The PDK used here is ASAP7 with modified .lib files: the timing, capacitance and power values were changed, while the .lef, .gds and wire RC files are unchanged. All results below are for the modified .lib, and differ from what the original PDK gives.

===== config.mk =====
export PLATFORM = asap7
export DESIGN_NAME = mp_regfile
export DESIGN_NICKNAME = d
export VERILOG_FILES = /design/src/rtl/mp_regfile_pkg.sv /design/src/rtl/mp_regfile_scoreboard.sv /design/src/rtl/mp_regfile.sv
export SDC_FILE = /design/constraint.sdc
export NUM_CORES = 2
export LEC_CHECK = 0
export ABC_AREA = 1
export BC_NLDM_LIB_FILES = /design/modified/asap7sc7p5t_AO_RVT_FF_nldm_211120.lib /design/modified/asap7sc7p5t_INVBUF_RVT_FF_nldm_220122.lib /design/modified/asap7sc7p5t_OA_RVT_FF_nldm_211120.lib /design/modified/asap7sc7p5t_SIMPLE_RVT_FF_nldm_211120.lib /design/modified/asap7sc7p5t_SEQ_RVT_FF_nldm_220123.lib
export BUFFER_PORTS_ARGS = -buffer_cell BUFx2_ASAP7_75t_R
export CORE_ASPECT_RATIO = 0.7
export CORE_MARGIN = 1
export CORE_UTILIZATION = 40
export CORNER = BC
export DETAILED_ROUTE_END_ITERATION = 7
export GPL_TIMING_DRIVEN = 1
export HOLD_SLACK_MARGIN = 3.0
export PLACE_DENSITY = 0.65
export SLEW_MARGIN = 20
export SYNTH_ARGS = -nofsm -noshare
export SYNTH_HDL_FRONTEND = slang
export SYNTH_SLANG_ARGS = --single-unit

===== constraint.sdc =====
# times in ps, capacitances in fF
create_clock -name clk -period 440 [get_ports clk]
set_input_delay 66 -clock clk [delete_from_list [all_inputs] [get_ports clk]]
set_output_delay 66 -clock clk [all_outputs]
set_load 1 [all_outputs]

===== src/rtl/mp_regfile_pkg.sv =====
// regfile_pkg: shared defaults and packed-port slicing helper for mp_regfile
//   XLEN_D / NREG_D : default register width and register count
//   sl(p, w)        : low bit index of element p in a packed vector of w-bit elements
package regfile_pkg;
    localparam int XLEN_D = 64;
    localparam int NREG_D = 32;
    function automatic int sl(input int p, input int w);
        return p * w;
    endfunction
endpackage


===== src/rtl/mp_regfile_scoreboard.sv =====
// regfile_scoreboard: per-register busy bits with issue/writeback/flush control
//   clk, rst           : clock, synchronous active-high reset
//   iss_en, iss_addr   : mark destination register busy
//   wr_en, wr_addr     : writebacks clear their register's busy bit
//   flush              : clear every busy bit
//   busy_next          : next-state busy bits (used for same-edge read consistency)
//   busy_vec           : registered busy bits
module regfile_scoreboard
    import regfile_pkg::*;
#(
    parameter int NREG     = NREG_D,
    parameter int NWR      = 1,
    parameter int ZERO_REG = 1,
    parameter int AW       = $clog2(NREG)
) (
    input  logic              clk,
    input  logic              rst,
    input  logic              iss_en,
    input  logic [AW-1:0]     iss_addr,
    input  logic [NWR-1:0]    wr_en,
    input  logic [NWR*AW-1:0] wr_addr,
    input  logic              flush,
    output logic [NREG-1:0]   busy_next,
    output logic [NREG-1:0]   busy_vec
);
    // Clears are applied first so an issue in the same cycle overrides them.
    always_comb begin
        busy_next = flush ? '0 : busy_vec;
        for (int w = 0; w < NWR; w++)
            if (wr_en[w]) busy_next[wr_addr[sl(w, AW) +: AW]] = 1'b0;
        if (iss_en) busy_next[iss_addr] = 1'b1;
        if (ZERO_REG != 0) busy_next[0] = 1'b0;
    end

    always_ff @(posedge clk)
        busy_vec <= rst ? '0 : busy_next;
endmodule


===== src/rtl/mp_regfile.sv =====
// mp_regfile: multi-port register file with write-to-read bypass and busy scoreboard
//   clk, rst                  : clock, synchronous active-high reset
//   rd_en/rd_addr             : per-port read request (packed addresses)
//   rd_data/rd_busy           : registered read data and busy flag, held when rd_en=0
//   wr_en/wr_addr/wr_data     : per-port writes, highest-index port wins on collision
//   iss_en/iss_addr, flush    : scoreboard control
//   busy_vec                  : registered busy bits
module mp_regfile
    import regfile_pkg::*;
#(
    parameter int XLEN     = XLEN_D,
    parameter int NREG     = NREG_D,
    parameter int NRD      = 2,
    parameter int NWR      = 1,
    parameter int ZERO_REG = 1,
    localparam int AW      = $clog2(NREG)
) (
    input  logic                clk,
    input  logic                rst,
    input  logic [NRD-1:0]      rd_en,
    input  logic [NRD*AW-1:0]   rd_addr,
    output logic [NRD*XLEN-1:0] rd_data,
    output logic [NRD-1:0]      rd_busy,
    input  logic [NWR-1:0]      wr_en,
    input  logic [NWR*AW-1:0]   wr_addr,
    input  logic [NWR*XLEN-1:0] wr_data,
    input  logic                iss_en,
    input  logic [AW-1:0]       iss_addr,
    input  logic                flush,
    output logic [NREG-1:0]     busy_vec
);
    logic [XLEN-1:0] mem [NREG];
    logic [XLEN-1:0] rd_next [NRD];
    logic [NREG-1:0] busy_next;

    regfile_scoreboard #(.NREG(NREG), .NWR(NWR), .ZERO_REG(ZERO_REG), .AW(AW)) u_sb (
        .clk(clk), .rst(rst), .iss_en(iss_en), .iss_addr(iss_addr),
        .wr_en(wr_en), .wr_addr(wr_addr), .flush(flush),
        .busy_next(busy_next), .busy_vec(busy_vec)
    );

    // Ascending port order makes the highest-index matching write the one that sticks.
    always_ff @(posedge clk)
        if (rst)
            for (int i = 0; i < NREG; i++) mem[i] <= '0;
        else
            for (int w = 0; w < NWR; w++)
                if (wr_en[w] && !(ZERO_REG != 0 && wr_addr[sl(w, AW) +: AW] == '0))
                    mem[wr_addr[sl(w, AW) +: AW]] <= wr_data[sl(w, XLEN) +: XLEN];

    always_comb
        for (int p = 0; p < NRD; p++) begin
            rd_next[p] = mem[rd_addr[sl(p, AW) +: AW]];
            for (int w = 0; w < NWR; w++)
                if (wr_en[w] && wr_addr[sl(w, AW) +: AW] == rd_addr[sl(p, AW) +: AW])
                    rd_next[p] = wr_data[sl(w, XLEN) +: XLEN];
            if (ZERO_REG != 0 && rd_addr[sl(p, AW) +: AW] == '0) rd_next[p] = '0;
        end

    always_ff @(posedge clk)
        if (rst) begin
            rd_data <= '0;
            rd_busy <= '0;
        end else
            for (int p = 0; p < NRD; p++)
                if (rd_en[p]) begin
                    rd_data[sl(p, XLEN) +: XLEN] <= rd_next[p];
                    rd_busy[p] <= busy_next[rd_addr[sl(p, AW) +: AW]];
                end
endmodule


===== asap7_excerpts/config.mk =====
# Excerpt of asap7/config.mk
# The design's config.mk overrides what is set with ?=.
export DONT_USE_CELLS          = *x1p*_ASAP7* *xp*_ASAP7*
export DONT_USE_CELLS          += SDF* ICG*
export PLACE_DENSITY ?= 0.60
export MIN_ROUTING_LAYER       ?= M2
export MIN_CLK_ROUTING_LAYER   ?= M4
export MAX_ROUTING_LAYER       ?= M7

===== asap7_excerpts/tech.lef =====
# Excerpt of asap7/lef/asap7_tech_1x_201209.lef
LAYER M1
  TYPE ROUTING ;
  DIRECTION VERTICAL ;
  PITCH 0.036 ;
  WIDTH 0.018 ;
END M1
LAYER M2
  TYPE ROUTING ;
  DIRECTION HORIZONTAL ;
  WIDTH 0.018 ;
  PITCH 0.045 0.036 ;
END M2
LAYER M3
  TYPE ROUTING ;
  DIRECTION VERTICAL ;
  PITCH 0.036 ;
  WIDTH 0.018 ;
END M3
LAYER M4
  TYPE ROUTING ;
  DIRECTION HORIZONTAL ;
  PITCH 0.048 ;
  WIDTH 0.024 ;
END M4
LAYER M5
  TYPE ROUTING ;
  DIRECTION VERTICAL ;
  PITCH 0.048 ;
  WIDTH 0.024 ;
END M5
LAYER M6
  TYPE ROUTING ;
  DIRECTION HORIZONTAL ;
  PITCH 0.064 ;
  WIDTH 0.032 ;
END M6
LAYER M7
  TYPE ROUTING ;
  DIRECTION VERTICAL ;
  PITCH 0.064 ;
  WIDTH 0.032 ;
  TYPE ROUTING ;
  DIRECTION VERTICAL ;
END M7
# Excerpt of asap7/lef/asap7sc7p5t_28_R_1x_220121a.lef
SITE asap7sc7p5t
  CLASS CORE ;
  SIZE 0.054 BY 0.270 ;
END asap7sc7p5t

===== asap7_excerpts/setRC.tcl =====
# Excerpt of asap7/setRC.tcl
# Resistance in kohm and capacitance in fF, per um of wire. Final timing uses extracted values instead.
set_layer_rc -layer M2 -resistance 4.62311E-02 -capacitance 1.84542E-01
set_layer_rc -layer M3 -resistance 3.63251E-02 -capacitance 1.53955E-01
set_layer_rc -layer M4 -resistance 2.03083E-02 -capacitance 1.89434E-01
set_layer_rc -layer M5 -resistance 1.93005E-02 -capacitance 1.71593E-01
set_layer_rc -layer M6 -resistance 1.18619E-02 -capacitance 1.76146E-01
set_layer_rc -layer M7 -resistance 1.25311E-02 -capacitance 1.47030E-01
set_wire_rc -signal -resistance 3.23151E-02 -capacitance 1.73323E-01
set_wire_rc -clock -resistance 5.13971E-02 -capacitance 1.44549E-01

===== asap7_excerpts/modified/cells.lib =====
/* Modified .lib (not the original ASAP7 values) */
/* Excerpt of the modified library that the flow read. Cells: for some kinds of gate, the type with
   the most total area after synthesis. Some cells of the worst setup path after synthesis are
   included. Delay tables are given for some arcs of that path, cut to the rows and columns near its
   slews and loads. The other tables are samples, cut to their first index points. Units and nominal
   conditions, the same in each file, are given once. Everything else is left out. */
/* /design/modified/asap7sc7p5t_AO_RVT_FF_nldm_211120.lib (modified) */
library (asap7sc7p5t_AO_RVT_FF_nldm_211120) {
  delay_model : table_lookup;
  capacitive_load_unit (1,ff);
  leakage_power_unit : "1pW";
  time_unit : "1ps";
  voltage_unit : "1V";
  nom_voltage : 0.77;
  lu_table_template (delay_template_7x7_x1) {
    variable_1 : input_net_transition;
    variable_2 : total_output_net_capacitance;
  }
  power_lut_template (power_template_7x7_x1) {
    variable_1 : input_transition_time;
    variable_2 : total_output_net_capacitance;
  }
  cell (AO32x1_ASAP7_75t_R) {
    area : 0.11664;
    leakage_power () {
      value : 40.5247;
    }
    pin (Y) {
      direction : output;
      function : "(A1 * A2 * A3) + (B1 * B2)";
      internal_power () {
        related_pin : "B2";
        when : "(!A1 * !A2 * !A3 * B1)";
        rise_power (power_template_7x7_x1) {
          index_1 ("5, 10");
          index_2 ("0.72, 1.44, 2.88");
          values ( \
            "0.213408, 0.221172, 0.229982", \
            "0.207335, 0.214556, 0.223299" \
          );
        }
      }
    }
    pin (A1) {
      direction : input;
      capacitance : 0.550374;
      rise_capacitance : 0.545523;
      fall_capacitance : 0.550374;
    }
    pin (A2) {
      direction : input;
      capacitance : 0.46504;
      rise_capacitance : 0.46504;
      fall_capacitance : 0.461724;
    }
    pin (A3) {
      direction : input;
      capacitance : 0.512274;
      rise_capacitance : 0.512274;
      fall_capacitance : 0.508694;
    }
    pin (B1) {
      direction : input;
      capacitance : 0.48105;
      rise_capacitance : 0.480307;
      fall_capacitance : 0.48105;
    }
    pin (B2) {
      direction : input;
      capacitance : 0.438658;
      rise_capacitance : 0.438658;
      fall_capacitance : 0.433575;
    }
  }
  cell (AOI21x1_ASAP7_75t_R) {
    area : 0.11664;
    pin (Y) {
      direction : output;
      function : "(!A1 * !B) + (!A2 * !B)";
      timing () {
        related_pin : "A2";
        timing_sense : negative_unate;
        timing_type : combinational;
        cell_rise (delay_template_7x7_x1) {
          index_1 ("5, 10");
          index_2 ("0.36, 0.72");
          values ( \
            "4.89809, 5.6062", \
            "5.74651, 6.49384" \
          );
        }
      }
    }
    pin (A1) {
      direction : input;
      capacitance : 1.22739;
      rise_capacitance : 1.21105;
      fall_capacitance : 1.22739;
    }
    pin (A2) {
      direction : input;
      capacitance : 1.07887;
      rise_capacitance : 1.07795;
      fall_capacitance : 1.07887;
    }
    pin (B) {
      direction : input;
      capacitance : 1.2292;
      rise_capacitance : 1.2292;
      fall_capacitance : 1.22674;
    }
  }
}
/* /design/modified/asap7sc7p5t_INVBUF_RVT_FF_nldm_220122.lib (modified) */
library (asap7sc7p5t_INVBUF_RVT_FF_nldm_211120) {
  lu_table_template (delay_template_7x7_x1) {
    variable_1 : input_net_transition;
    variable_2 : total_output_net_capacitance;
  }
  power_lut_template (power_template_7x7_x1) {
    variable_1 : input_transition_time;
    variable_2 : total_output_net_capacitance;
  }
  cell (BUFx2_ASAP7_75t_R) {
    area : 0.0729;
    leakage_power () {
      value : 41.7497;
    }
    pin (Y) {
      direction : output;
      function : "A";
      internal_power () {
        related_pin : "A";
        rise_power (power_template_7x7_x1) {
          index_1 ("5, 10");
          index_2 ("1.44, 2.88");
          values ( \
            "0.394287, 0.412281", \
            "0.382485, 0.398153" \
          );
        }
      }
    }
    pin (A) {
      direction : input;
      capacitance : 0.565501;
      rise_capacitance : 0.565501;
      fall_capacitance : 0.565172;
    }
  }
  cell (BUFx3_ASAP7_75t_R) {
    area : 0.08748;
    pin (Y) {
      direction : output;
      function : "A";
      timing () {
        related_pin : "A";
        timing_sense : positive_unate;
        timing_type : combinational;
        cell_rise (delay_template_7x7_x1) {
          index_1 ("5, 10, 20");
          index_2 ("5.76, 11.52");
          values ( \
            "16.9769, 22.5574", \
            "18.5476, 24.1201", \
            "21.4141, 26.9414" \
          );
        }
      }
    }
    pin (A) {
      direction : input;
      capacitance : 0.679643;
      rise_capacitance : 0.679499;
      fall_capacitance : 0.679643;
    }
  }
  cell (INVx1_ASAP7_75t_R) {
    area : 0.04374;
    leakage_power () {
      value : 34.5732;
    }
    pin (Y) {
      direction : output;
      function : "!A";
      timing () {
        related_pin : "A";
        timing_sense : negative_unate;
        timing_type : combinational;
        cell_fall (delay_template_7x7_x1) {
          index_1 ("5, 10, 20, 40");
          index_2 ("0.72, 1.44, 2.88, 5.76");
          values ( \
            "2.81614, 3.82727, 5.83761, 9.83952", \
            "3.54626, 4.76203, 6.82182, 10.7848", \
            "4.46484, 6.09612, 8.61534, 12.7495", \
            "5.61061, 7.81002, 11.2166, 16.3499" \
          );
        }
      }
    }
    pin (A) {
      direction : input;
      capacitance : 0.676879;
      rise_capacitance : 0.676841;
      fall_capacitance : 0.676879;
    }
  }
}
/* /design/modified/asap7sc7p5t_OA_RVT_FF_nldm_211120.lib (modified) */
library (asap7sc7p5t_OA_RVT_FF_nldm_211120) {
  lu_table_template (delay_template_7x7_x1) {
    variable_1 : input_net_transition;
    variable_2 : total_output_net_capacitance;
  }
  cell (OA21x2_ASAP7_75t_R) {
    area : 0.10206;
    leakage_power () {
      value : 61.5644;
    }
    pin (Y) {
      direction : output;
      function : "(A1 * B) + (A2 * B)";
    }
    pin (A1) {
      direction : input;
      capacitance : 0.544154;
      rise_capacitance : 0.536906;
      fall_capacitance : 0.544154;
    }
    pin (A2) {
      direction : input;
      capacitance : 0.570671;
      rise_capacitance : 0.570671;
      fall_capacitance : 0.57061;
    }
    pin (B) {
      direction : input;
      capacitance : 0.559962;
      rise_capacitance : 0.559962;
      fall_capacitance : 0.553742;
    }
  }
  cell (OAI21x1_ASAP7_75t_R) {
    area : 0.11664;
    pin (Y) {
      direction : output;
      function : "(!A1 * !A2) + (!B)";
      timing () {
        related_pin : "A2";
        timing_sense : negative_unate;
        timing_type : combinational;
        cell_fall (delay_template_7x7_x1) {
          index_1 ("10, 20, 40");
          index_2 ("0.72, 1.44");
          values ( \
            "5.63191, 6.8983", \
            "6.69245, 8.12336", \
            "8.13472, 9.90232" \
          );
        }
      }
    }
    pin (A1) {
      direction : input;
      capacitance : 1.0905;
      rise_capacitance : 1.0905;
      fall_capacitance : 1.07793;
    }
    pin (A2) {
      direction : input;
      capacitance : 0.94945;
      rise_capacitance : 0.948297;
      fall_capacitance : 0.94945;
    }
    pin (B) {
      direction : input;
      capacitance : 1.21342;
      rise_capacitance : 1.21288;
      fall_capacitance : 1.21342;
    }
  }
}
/* /design/modified/asap7sc7p5t_SIMPLE_RVT_FF_nldm_211120.lib (modified) */
library (asap7sc7p5t_SIMPLE_RVT_FF_nldm_250407) {
  lu_table_template (delay_template_7x7) {
    variable_1 : input_net_transition;
    variable_2 : total_output_net_capacitance;
  }
  cell (AND2x2_ASAP7_75t_R) {
    area : 0.08748;
    pin (Y) {
      direction : output;
      function : "(A * B)";
      timing () {
        related_pin : "A";
        timing_sense : positive_unate;
        timing_type : combinational;
        cell_rise (delay_template_7x7) {
          index_1 ("5, 10");
          index_2 ("1.44, 2.88, 5.76");
          values ( \
            "12.9006, 15.1096, 18.9201", \
            "13.7617, 15.9686, 19.774" \
          );
        }
      }
    }
    pin (A) {
      direction : input;
      capacitance : 0.41849;
      rise_capacitance : 0.41849;
      fall_capacitance : 0.410135;
    }
    pin (B) {
      direction : input;
      capacitance : 0.426988;
      rise_capacitance : 0.426343;
      fall_capacitance : 0.426988;
    }
  }
  cell (AND3x1_ASAP7_75t_R) {
    area : 0.08748;
    cell_leakage_power : 43.2031;
    leakage_power () {
      value : 43.2031;
    }
    pin (Y) {
      direction : output;
      function : "(A * B * C)";
    }
    pin (A) {
      direction : input;
      capacitance : 0.483458;
      rise_capacitance : 0.482792;
      fall_capacitance : 0.483458;
    }
    pin (B) {
      direction : input;
      capacitance : 0.453211;
      rise_capacitance : 0.453211;
      fall_capacitance : 0.444944;
    }
    pin (C) {
      direction : input;
      capacitance : 0.477609;
      rise_capacitance : 0.477609;
      fall_capacitance : 0.468774;
    }
  }
  cell (NAND2x1_ASAP7_75t_R) {
    area : 0.08748;
    cell_leakage_power : 69.3717;
    leakage_power () {
      value : 69.3717;
    }
    pin (Y) {
      direction : output;
      function : "(!A) + (!B)";
      timing () {
        related_pin : "A";
        timing_sense : negative_unate;
        timing_type : combinational;
        cell_rise (delay_template_7x7) {
          index_1 ("5, 10, 20");
          index_2 ("0.72, 1.44, 2.88");
          values ( \
            "8.22024, 10.3426, 14.4683", \
            "9.95762, 12.0927, 16.2464", \
            "13.032, 15.5724, 19.8898" \
          );
        }
      }
    }
    pin (A) {
      direction : input;
      capacitance : 0.809235;
      rise_capacitance : 0.809235;
      fall_capacitance : 0.783983;
    }
    pin (B) {
      direction : input;
      capacitance : 0.810412;
      rise_capacitance : 0.809205;
      fall_capacitance : 0.810412;
    }
  }
  cell (NOR2x1_ASAP7_75t_R) {
    area : 0.08748;
    cell_leakage_power : 44.038;
    leakage_power () {
      value : 44.038;
    }
    pin (Y) {
      direction : output;
      function : "(!A * !B)";
      timing () {
        related_pin : "A";
        timing_sense : negative_unate;
        timing_type : combinational;
        cell_rise (delay_template_7x7) {
          index_1 ("5, 10");
          index_2 ("0.72, 1.44, 2.88");
          values ( \
            "6.6585, 8.51233, 12.1382", \
            "7.85451, 9.76751, 13.4115" \
          );
        }
      }
    }
    pin (A) {
      direction : input;
      capacitance : 1.07855;
      rise_capacitance : 1.04222;
      fall_capacitance : 1.07855;
    }
    pin (B) {
      direction : input;
      capacitance : 1.09315;
      rise_capacitance : 1.09315;
      fall_capacitance : 1.09121;
    }
  }
  cell (OR3x1_ASAP7_75t_R) {
    area : 0.08748;
    cell_leakage_power : 71.3506;
    leakage_power () {
      value : 71.3506;
    }
    pin (Y) {
      direction : output;
      function : "(A) + (B) + (C)";
      timing () {
        related_pin : "A";
        timing_sense : positive_unate;
        timing_type : combinational;
        cell_rise (delay_template_7x7) {
          index_1 ("5, 10");
          index_2 ("0.72, 1.44, 2.88");
          values ( \
            "9.3864, 11.3421, 15.0079", \
            "10.7087, 12.6669, 16.3396" \
          );
        }
      }
    }
    pin (A) {
      direction : input;
      capacitance : 0.699454;
      rise_capacitance : 0.699454;
      fall_capacitance : 0.69814;
    }
    pin (B) {
      direction : input;
      capacitance : 0.65611;
      rise_capacitance : 0.643562;
      fall_capacitance : 0.65611;
    }
    pin (C) {
      direction : input;
      capacitance : 0.691507;
      rise_capacitance : 0.677484;
      fall_capacitance : 0.691507;
    }
  }
  cell (TIELOx1_ASAP7_75t_R) {
    area : 0.04374;
    cell_leakage_power : 1.00285;
    leakage_power () {
      value : 1.00285;
    }
    pin (L) {
      direction : output;
      function : "0";
    }
  }
  cell (XNOR2x2_ASAP7_75t_R) {
    area : 0.16038;
    cell_leakage_power : 81.8135;
    leakage_power () {
      value : 81.8135;
    }
    pin (Y) {
      direction : output;
      function : "(A * B) + (!A * !B)";
      timing () {
        related_pin : "B";
        timing_sense : non_unate;
        timing_type : combinational;
        cell_rise (delay_template_7x7) {
          index_1 ("10, 20");
          index_2 ("1.44, 2.88");
          values ( \
            "14.3537, 15.8493", \
            "16.0923, 17.587" \
          );
        }
      }
    }
    pin (A) {
      direction : input;
      capacitance : 0.790035;
      rise_capacitance : 0.785356;
      fall_capacitance : 0.790035;
    }
    pin (B) {
      direction : input;
      capacitance : 0.740468;
      rise_capacitance : 0.740468;
      fall_capacitance : 0.670298;
    }
  }
}
/* /design/modified/asap7sc7p5t_SEQ_RVT_FF_nldm_220123.lib (modified) */
library (asap7sc7p5t_SEQ_RVT_FF_nldm_220123) {
  lu_table_template (delay_template_7x7) {
    variable_1 : input_net_transition;
    variable_2 : total_output_net_capacitance;
  }
  power_lut_template (passive_power_template_7x1) {
    variable_1 : input_transition_time;
  }
  cell (DFFHQNx1_ASAP7_75t_R) {
    area : 0.2916;
    leakage_power () {
      value : 116.037;
    }
    pin (QN) {
      direction : output;
      function : "IQN";
      timing () {
        related_pin : "CLK";
        timing_sense : non_unate;
        timing_type : rising_edge;
        cell_rise (delay_template_7x7) {
          index_1 ("5, 10, 20");
          index_2 ("0.72, 1.44");
          values ( \
            "29.0292, 31.8941", \
            "30.3819, 33.2126", \
            "32.5869, 35.4535" \
          );
        }
      }
    }
    pin (CLK) {
      direction : input;
      capacitance : 0.370627;
      rise_capacitance : 0.367389;
      fall_capacitance : 0.370627;
      internal_power () {
        when : "(!D * !QN)";
        fall_power (passive_power_template_7x1) {
          index_1 ("5, 10");
          values ( \
            "1.00002, 0.991943" \
          );
        }
      }
    }
    pin (D) {
      direction : input;
      capacitance : 0.441158;
      rise_capacitance : 0.441158;
      fall_capacitance : 0.439672;
    }
    ff (IQN,IQNN) {
      clocked_on : "CLK";
      next_state : "!D";
    }
  }
}

Results with the modified .lib:
# After elaboration in Yosys (flattened, before gate mapping)
# Memory sizes are Yosys's and may differ from the RTL's.
# Cells that the tools add are included.
totals:
  register_bits: 161
  ramBits: 2048
  input_bits: 91
  output_inout_bits: 162
  word_cells: 50
  memories: 1
op_classes:
  order_cmp: 6
  eq_ne: 2
  n_mux: 23
  bitwise: 3
  reduce_logical: 10
mem_list:
  columns: ["memory", "depth", "width", "rd", "rd_ports_with_merged_regs", "write_ports", "line_no", "rtl"]
  rows:
  - ["mem", 32, 64, 2, 0, 32, "mp_regfile.sv:32", "logic [XLEN-1:0] mem [NREG];"]
op_table:
  columns: ["operator", "count"]
  rows:
  - ["$mux 64", 5]
  - ["$mux 32", 3]
  - ["$reduce_or 64->1", 1]
  - ["$and 32x32->32", 1]
  - ["$not 32->32", 1]
  - ["$or 32x32->32", 1]
  - ["$lt 5x6->1 const B", 4]
  - ["$logic_not 5->1", 3]
  - ["$bmux 1 s5", 2]
  - ["$demux 1 s5", 2]
  - ["$eq 5x5->1", 2]
  - ["$ge 5x1->1 const B", 2]
  - ["$mux 1", 10]
  - ["$logic_and 1x1->1", 5]
  - ["$mux 5", 1]
  - ["$logic_not 1->1", 1]

# Depth between registers and ports, before layout
depth:
  ltp_word: 11
  ltp_mapped: 13
  depth_no_buf: 13

# Hierarchy
# A second synthesis with hierarchy kept.
unflattened:
  cells_unflattened: 14897
  hier_area_um2: 1863.863
modules_own_cells:
  columns: ["module", "n_inst", "cells_per_inst", "area_each_um2", "seq_area_each_um2"]
  rows:
  - ["mp_regfile", 1, 14629, 1830.709, 616.442]
  - ["regfile_scoreboard", 1, 268, 33.155, 9.040]

# Worst setup path after synthesis
# Ideal clock, no wire load.
synth_timing:
  kind: "input -> register"
  start: "in rd_addr[7]"
  end: "reg rd_data[104]"
  setup_time_ps: 13.1
  t_arrival_ps: 216.0
  t_required_ps: 426.9
  setup_slack_ps: 210.9
  path_stages: 11
  path_buffers: 4
  cell_sequence: "BUFx3 XNOR2x2 AND3x1 AND2x2 BUFx3 INVx1 BUFx3 BUFx3 NAND2x1 OAI21x1 AOI21x1"
synth_between:
  elab_chain_len: 4
  word_cells_on_any_way: 6
  classes_between: "1 x eq/ne; 2 x mux; 2 x reduce/logical; 1 x memory"
synth_lines:
  columns: ["element", "line_no", "rtl"]
  rows:
  - ["start, declared", "mp_regfile.sv:21", "input logic [NRD*AW-1:0] rd_addr,"]
  - ["parallel branches: the longest is 3 deep, another holds $mem_v2 32x64", null, null]
  - ["$mux 64 (*)", "mp_regfile.sv:57", "if (ZERO_REG != 0 && rd_addr[sl(p, AW) +: AW] == '0) rd_next[p] = '0;"]
  - ["end signal, assigned by index", "mp_regfile.sv:67", "rd_data[sl(p, XLEN) +: XLEN] <= rd_next[p];"]
  - ["end, declared", "mp_regfile.sv:22", "output logic [NRD*XLEN-1:0] rd_data,"]
# Mark *: on every way between the ends.
# A chain may end at the register's enable or synchronous reset.

# The excerpt's cells in the synthesized netlist
synth_cell_usage:
  columns: ["cell_type", "count", "area_um2"]
  rows:
  - ["DFFHQNx1", 2145, 625.482]
  - ["AO32x1", 1988, 231.880]
  - ["BUFx2", 1552, 113.141]
  - ["INVx1", 2265, 99.071]
  - ["OA21x2", 790, 80.627]
  - ["AOI21x1", 357, 41.640]
  - ["NAND2x1", 439, 38.404]
  - ["OAI21x1", 281, 32.776]
  - ["NOR2x1", 265, 23.182]
  - ["BUFx3", 86, 7.523]
  - ["AND3x1", 85, 7.436]
  - ["AND2x2", 48, 4.199]
  - ["XNOR2x2", 5, 0.802]
  - ["OR3x1", 2, 0.175]
  - ["TIELOx1", 1, 0.044]
  - ["types not in the excerpt (20)", 2950, 358.085]
  - ["total", 13259, 1664.467]

# Cell delays on the worst setup path before layout
# Ideal clock, no wire load.
synth_launch:
  kind: "input -> register"
  port_arrival_ps: 66.0
synth_arcs:
  columns: ["cell_type", "arc", "edges", "in_slew_ps", "fanout", "load_fF", "cell_delay_ps"]
  rows:
  - ["BUFx3", "A to Y", "rise to rise", 0.0, 9, 6.10, 15.7]
  - ["XNOR2x2", "B to Y", "rise to rise", 16.0, 1, 0.48, 14.4]
  - ["AND3x1", "C to Y", "rise to rise", 4.1, 1, 0.42, 14.0]
  - ["AND2x2", "A to Y", "rise to rise", 6.5, 1, 0.68, 12.0]
  - ["BUFx3", "A to Y", "rise to rise", 5.5, 8, 7.79, 19.1]
  - ["INVx1", "A to Y", "rise to fall", 19.5, 4, 2.38, 7.7]
  - ["BUFx3", "A to Y", "fall to fall", 9.6, 10, 6.07, 19.1]
  - ["BUFx3", "A to Y", "fall to fall", 13.9, 10, 8.27, 22.5]
  - ["NAND2x1", "A to Y", "fall to rise", 17.7, 1, 0.95, 13.1]
  - ["OAI21x1", "A2 to Y", "rise to fall", 14.2, 1, 1.08, 6.7]
  - ["AOI21x1", "A2 to Y", "fall to rise", 8.4, 1, 0.44, 5.6]
synth_capture:
  t_arrival_ps: 216.0
  t_required_ps: 426.9
  setup_slack_ps: 210.9

Results with the modified .lib:
==> results.sh <==
export IMPL_status="finished, final reports clean"
export IMPL_synthDominantCellAreaShare=0.376
export IMPL_synth_flop_cell="DFFHQNx1"
export IMPL_clk_pin_slew_ps=17
export IMPL_setup_violations=0
export IMPL_critical_path_arrival_ps=519
export IMPL_port_buffers=251
export IMPL_synthSimpleGateAreaFrac=0.0453
export IMPL_yosysWarnings=1
export IMPL_overflow=0
export IMPL_place_hpwl_um=39100
export IMPL_max_stage_delay_ps=47
export IMPL_synth_adder_area_share=0
export IMPL_synth_top_area_cell="DFFHQNx1"
export IMPL_power_density_nw_per_um2=12400
export IMPL_cts_sinks=2145
export IMPL_dr_pass1_iters=6
export IMPL_syn_area_per_cell_um2=0.126
export IMPL_track_usage=0.169
export IMPL_p_int_w=0.0172
export IMPL_vias=149000
export IMPL_synthToLayoutAreaGrowth_pct=2.38
export IMPL_core_rowCount=199
export IMPL_worst_path_buf_inv=8
export IMPL_fillerInstances=20100
export IMPL_finalCriticalPeriod_ps=427
export IMPL_crit_required_ps=532
export IMPL_start_util=0.402
export IMPL_grt_max_degree=148
export IMPL_final_cell_area_um2=1700
export IMPL_h_tree_depth=3
export IMPL_initialDrtViolationCount=4888
export IMPL_die_h_um=56.0
export IMPL_endpoint="mem[1][11]"
export IMPL_p_sw_w=0.00389
export IMPL_synth_seq_area_share=0.376
export IMPL_p_leak_nw=641
export IMPL_cts_tree="built"
export IMPL_wirelength_um=66200
export IMPL_nNetsFinal=12700
export IMPL_cts_resized=0
export IMPL_drv_cap=0
export IMPL_crit_chain="BUFx2, BUFx2, INVx1, NAND2x1, INVx1, AO21x2, NOR2x2, BUFx24, BUFx16f, BUFx16f, BUFx6f, AO32x1"
export IMPL_hold_path_class="in2reg"
export IMPL_final_antenna_net_count=0
export IMPL_synthTopCellsByArea="DFFHQNx1, AO32x1, AO21x1"
export IMPL_cp_num_cells=12
export IMPL_critPathSlowestCell="BUFx6f"
export IMPL_cts_buffers=93
export IMPL_cts_buffer_depth=3
export IMPL_p_sw_frac=0.185
export IMPL_hold_ws_ps=19.7
export IMPL_critical_path_class="in2reg"
export IMPL_synth_common_cells="INVx1, DFFHQNx1, AO32x1"
export IMPL_drive_gt1_frac=0.163
export IMPL_skew_ps=13.9
export IMPL_p_seq_frac=0.486
export IMPL_critPathLaunch="wr_addr[2]"
export IMPL_wire_per_inst_um=4.94
export IMPL_synth_xor_area_share=0.000964
export IMPL_netlist_instances=13300
export IMPL_max_freq_ghz=2.34
export IMPL_dieArea_um2=4430
export IMPL_power_w=0.0211
export IMPL_grt_setup_unrepaired="false"
export IMPL_gp_congestion=0.626
export IMPL_synth_comb_area_leader="compound AO/OA/AOI/OAI gates"
export IMPL_path_max_fanout=137
export IMPL_cts_root_buf="BUFx16f"
export IMPL_cts_setup_buffers=0
export IMPL_grt_pass1_wl_um=87700
export IMPL_fin_crit_sh=0.969
export IMPL_ys_types=35
export IMPL_core_area_um2=4140
export IMPL_max_slew_worst_pin_slew_ps=297
export IMPL_crit_path_start_kind="input pin"
export IMPL_io_pin_count=253
export IMPL_yosysMostFrequentCell="INVx1"
export IMPL_synth_compound_area_frac=0.445
export IMPL_final_util=0.412
export IMPL_slew_headroom=0.0720
export IMPL_ys_async_sr_fraction=0
export IMPL_viasPerCell=11.1
export IMPL_fp_dieW_um=79.1
export IMPL_reg2reg_from="mem[2][39]"
export IMPL_netlist_area_um2=1660
export IMPL_drc=0
export IMPL_setup_tns_ps=0
export IMPL_grt_pass1_vias=115000
export IMPL_power_share_combinational=0.134
export IMPL_clkLatencyLatePin_ps=107
export IMPL_r2r_cells=10
export IMPL_p_clk_frac=0.380
export IMPL_synth_nets=13400
export IMPL_peakVddDrop_mv=7.87
export IMPL_final_max_slew_viol_count=0
export IMPL_finalHoldViolations=0
export IMPL_r2r_end="rd_data[103]"
export IMPL_diodes=0
export IMPL_postPlaceCellArea_um2=1640
export IMPL_ys_ff_latch=2145
export IMPL_r2r_slack_ps=282
export IMPL_cp_end_kind="register"
export IMPL_critPathTopFamily="buffers and inverters"
-- cell type report --
| cell class | count | area (um^2) | share of cell area |
|---|---|---|---|
| inverter | 2266 | 99.4 | 0.0583 |
| clock inverter | 29 | 3.19 | 0.00187 |
| clock buffer | 143 | 48.0 | 0.0282 |
| tie | 1 | 0.0437 | 0.0000257 |
| timing repair buffer | 917 | 88.9 | 0.0522 |
| sequential | 2145 | 625 | 0.367 |
| tap | 699 | 20.4 | 0.0120 |
| multi-input combinational | 7201 | 819 | 0.480 |
-- worst min path at each step --
stage	start	end	slack, ps	cells past startpoint
floorplan	mem[17][41]	mem[17][41]	32	2
global placement	mem[21][55]	mem[21][55]	32	2
detailed placement	mem[21][59]	mem[21][59]	32	2
CTS	wr_data[22]	mem[12][22]	3	3
global route	wr_data[26]	mem[19][26]	18	3
finish	wr_data[28]	mem[17][28]	20	3
-- power groups by stage --
stage          Combinational (W)  Clock (W)  Sequential (W)
2_1_floorplan            0.00213          0          0.0106
3_3_place_gp             0.00262          0          0.0106
3_5_place_dp             0.00263          0          0.0106
4_1_cts                  0.00269    0.00796          0.0103
5_1_grt                  0.00283    0.00814          0.0102
6_report                 0.00283    0.00801          0.0102
-- metal layers --
metal,global-route usage,part of all wire,wire (um)
M7,0.000383,0.00027,18
M6,0.00359,0.0040,267
M5,0.0329,0.034,2270
M4,0.111,0.24,15600
M3,0.309,0.43,28400
M2,0.381,0.30,19700
-- metrics by stage --
| step | setup WS, ps | instances |
|---|---|---|
| 6_report | 13.4 | 13400 |
| 5_1_grt | 10.4 | 13400 |
| 4_1_cts | 124 | 13400 |
| 3_5_place_dp | 6.67 | 13000 |
| 3_3_place_gp | 11.0 | 13000 |
| 2_1_floorplan | 211 | 13300 |
-- cell usage in the layout, fill, tap and decap left out, types with 281 or more instances in the layout --
| cell type | synthesis | routed |
|---|---|---|
| INVx1 | 2265 | 2253 |
| AOI21x1 | 357 | 357 |
| OAI21x1 | 281 | 281 |
| BUFx2 | 1552 | 429 |
| NAND2x1 | 439 | 438 |
| AO21x1 | 1558 | 1558 |
| AOI221x1 | 363 | 363 |
| BUFx3 | 86 | 311 |
| AO32x1 | 1988 | 1988 |
| DFFHQNx1 | 2145 | 2145 |
| OA21x2 | 790 | 790 |
| AO221x1 | 498 | 498 |
-- state kept, by name, indices dropped and copies added (netlist names) --
name and flops:
mem 1984, rd_data 128, rd_busy 2, u_sb.busy_vec 31
-- worst register-to-register path, delay by kind of cell, from the launching register on --
| kind | cells | stage delay, ps |
|---|---|---|
| compound gates | 7 | 76 |
| flops | 1 | 34 |
| simple gates | 2 | 24 |
| buf+inv | 1 | 6 |
-- cells by family (layout without fill, tap and decap cells) --
kind of cell    count (synthesis)  after routing
other cells                     1              1
compound gates               6339           6339
xor+xnor                       10             10
simple gates                  852            852
buf+inv                      3912           3355
flops                        2145           2145
-- what timing repair did --
action / in CTS / in global routing
endpoints found under the hold margin: 1603 / 0
hold buffers: 178 / 0
setup endpoints to repair: 0 / 0
Power figures use the tool's default switching activity.
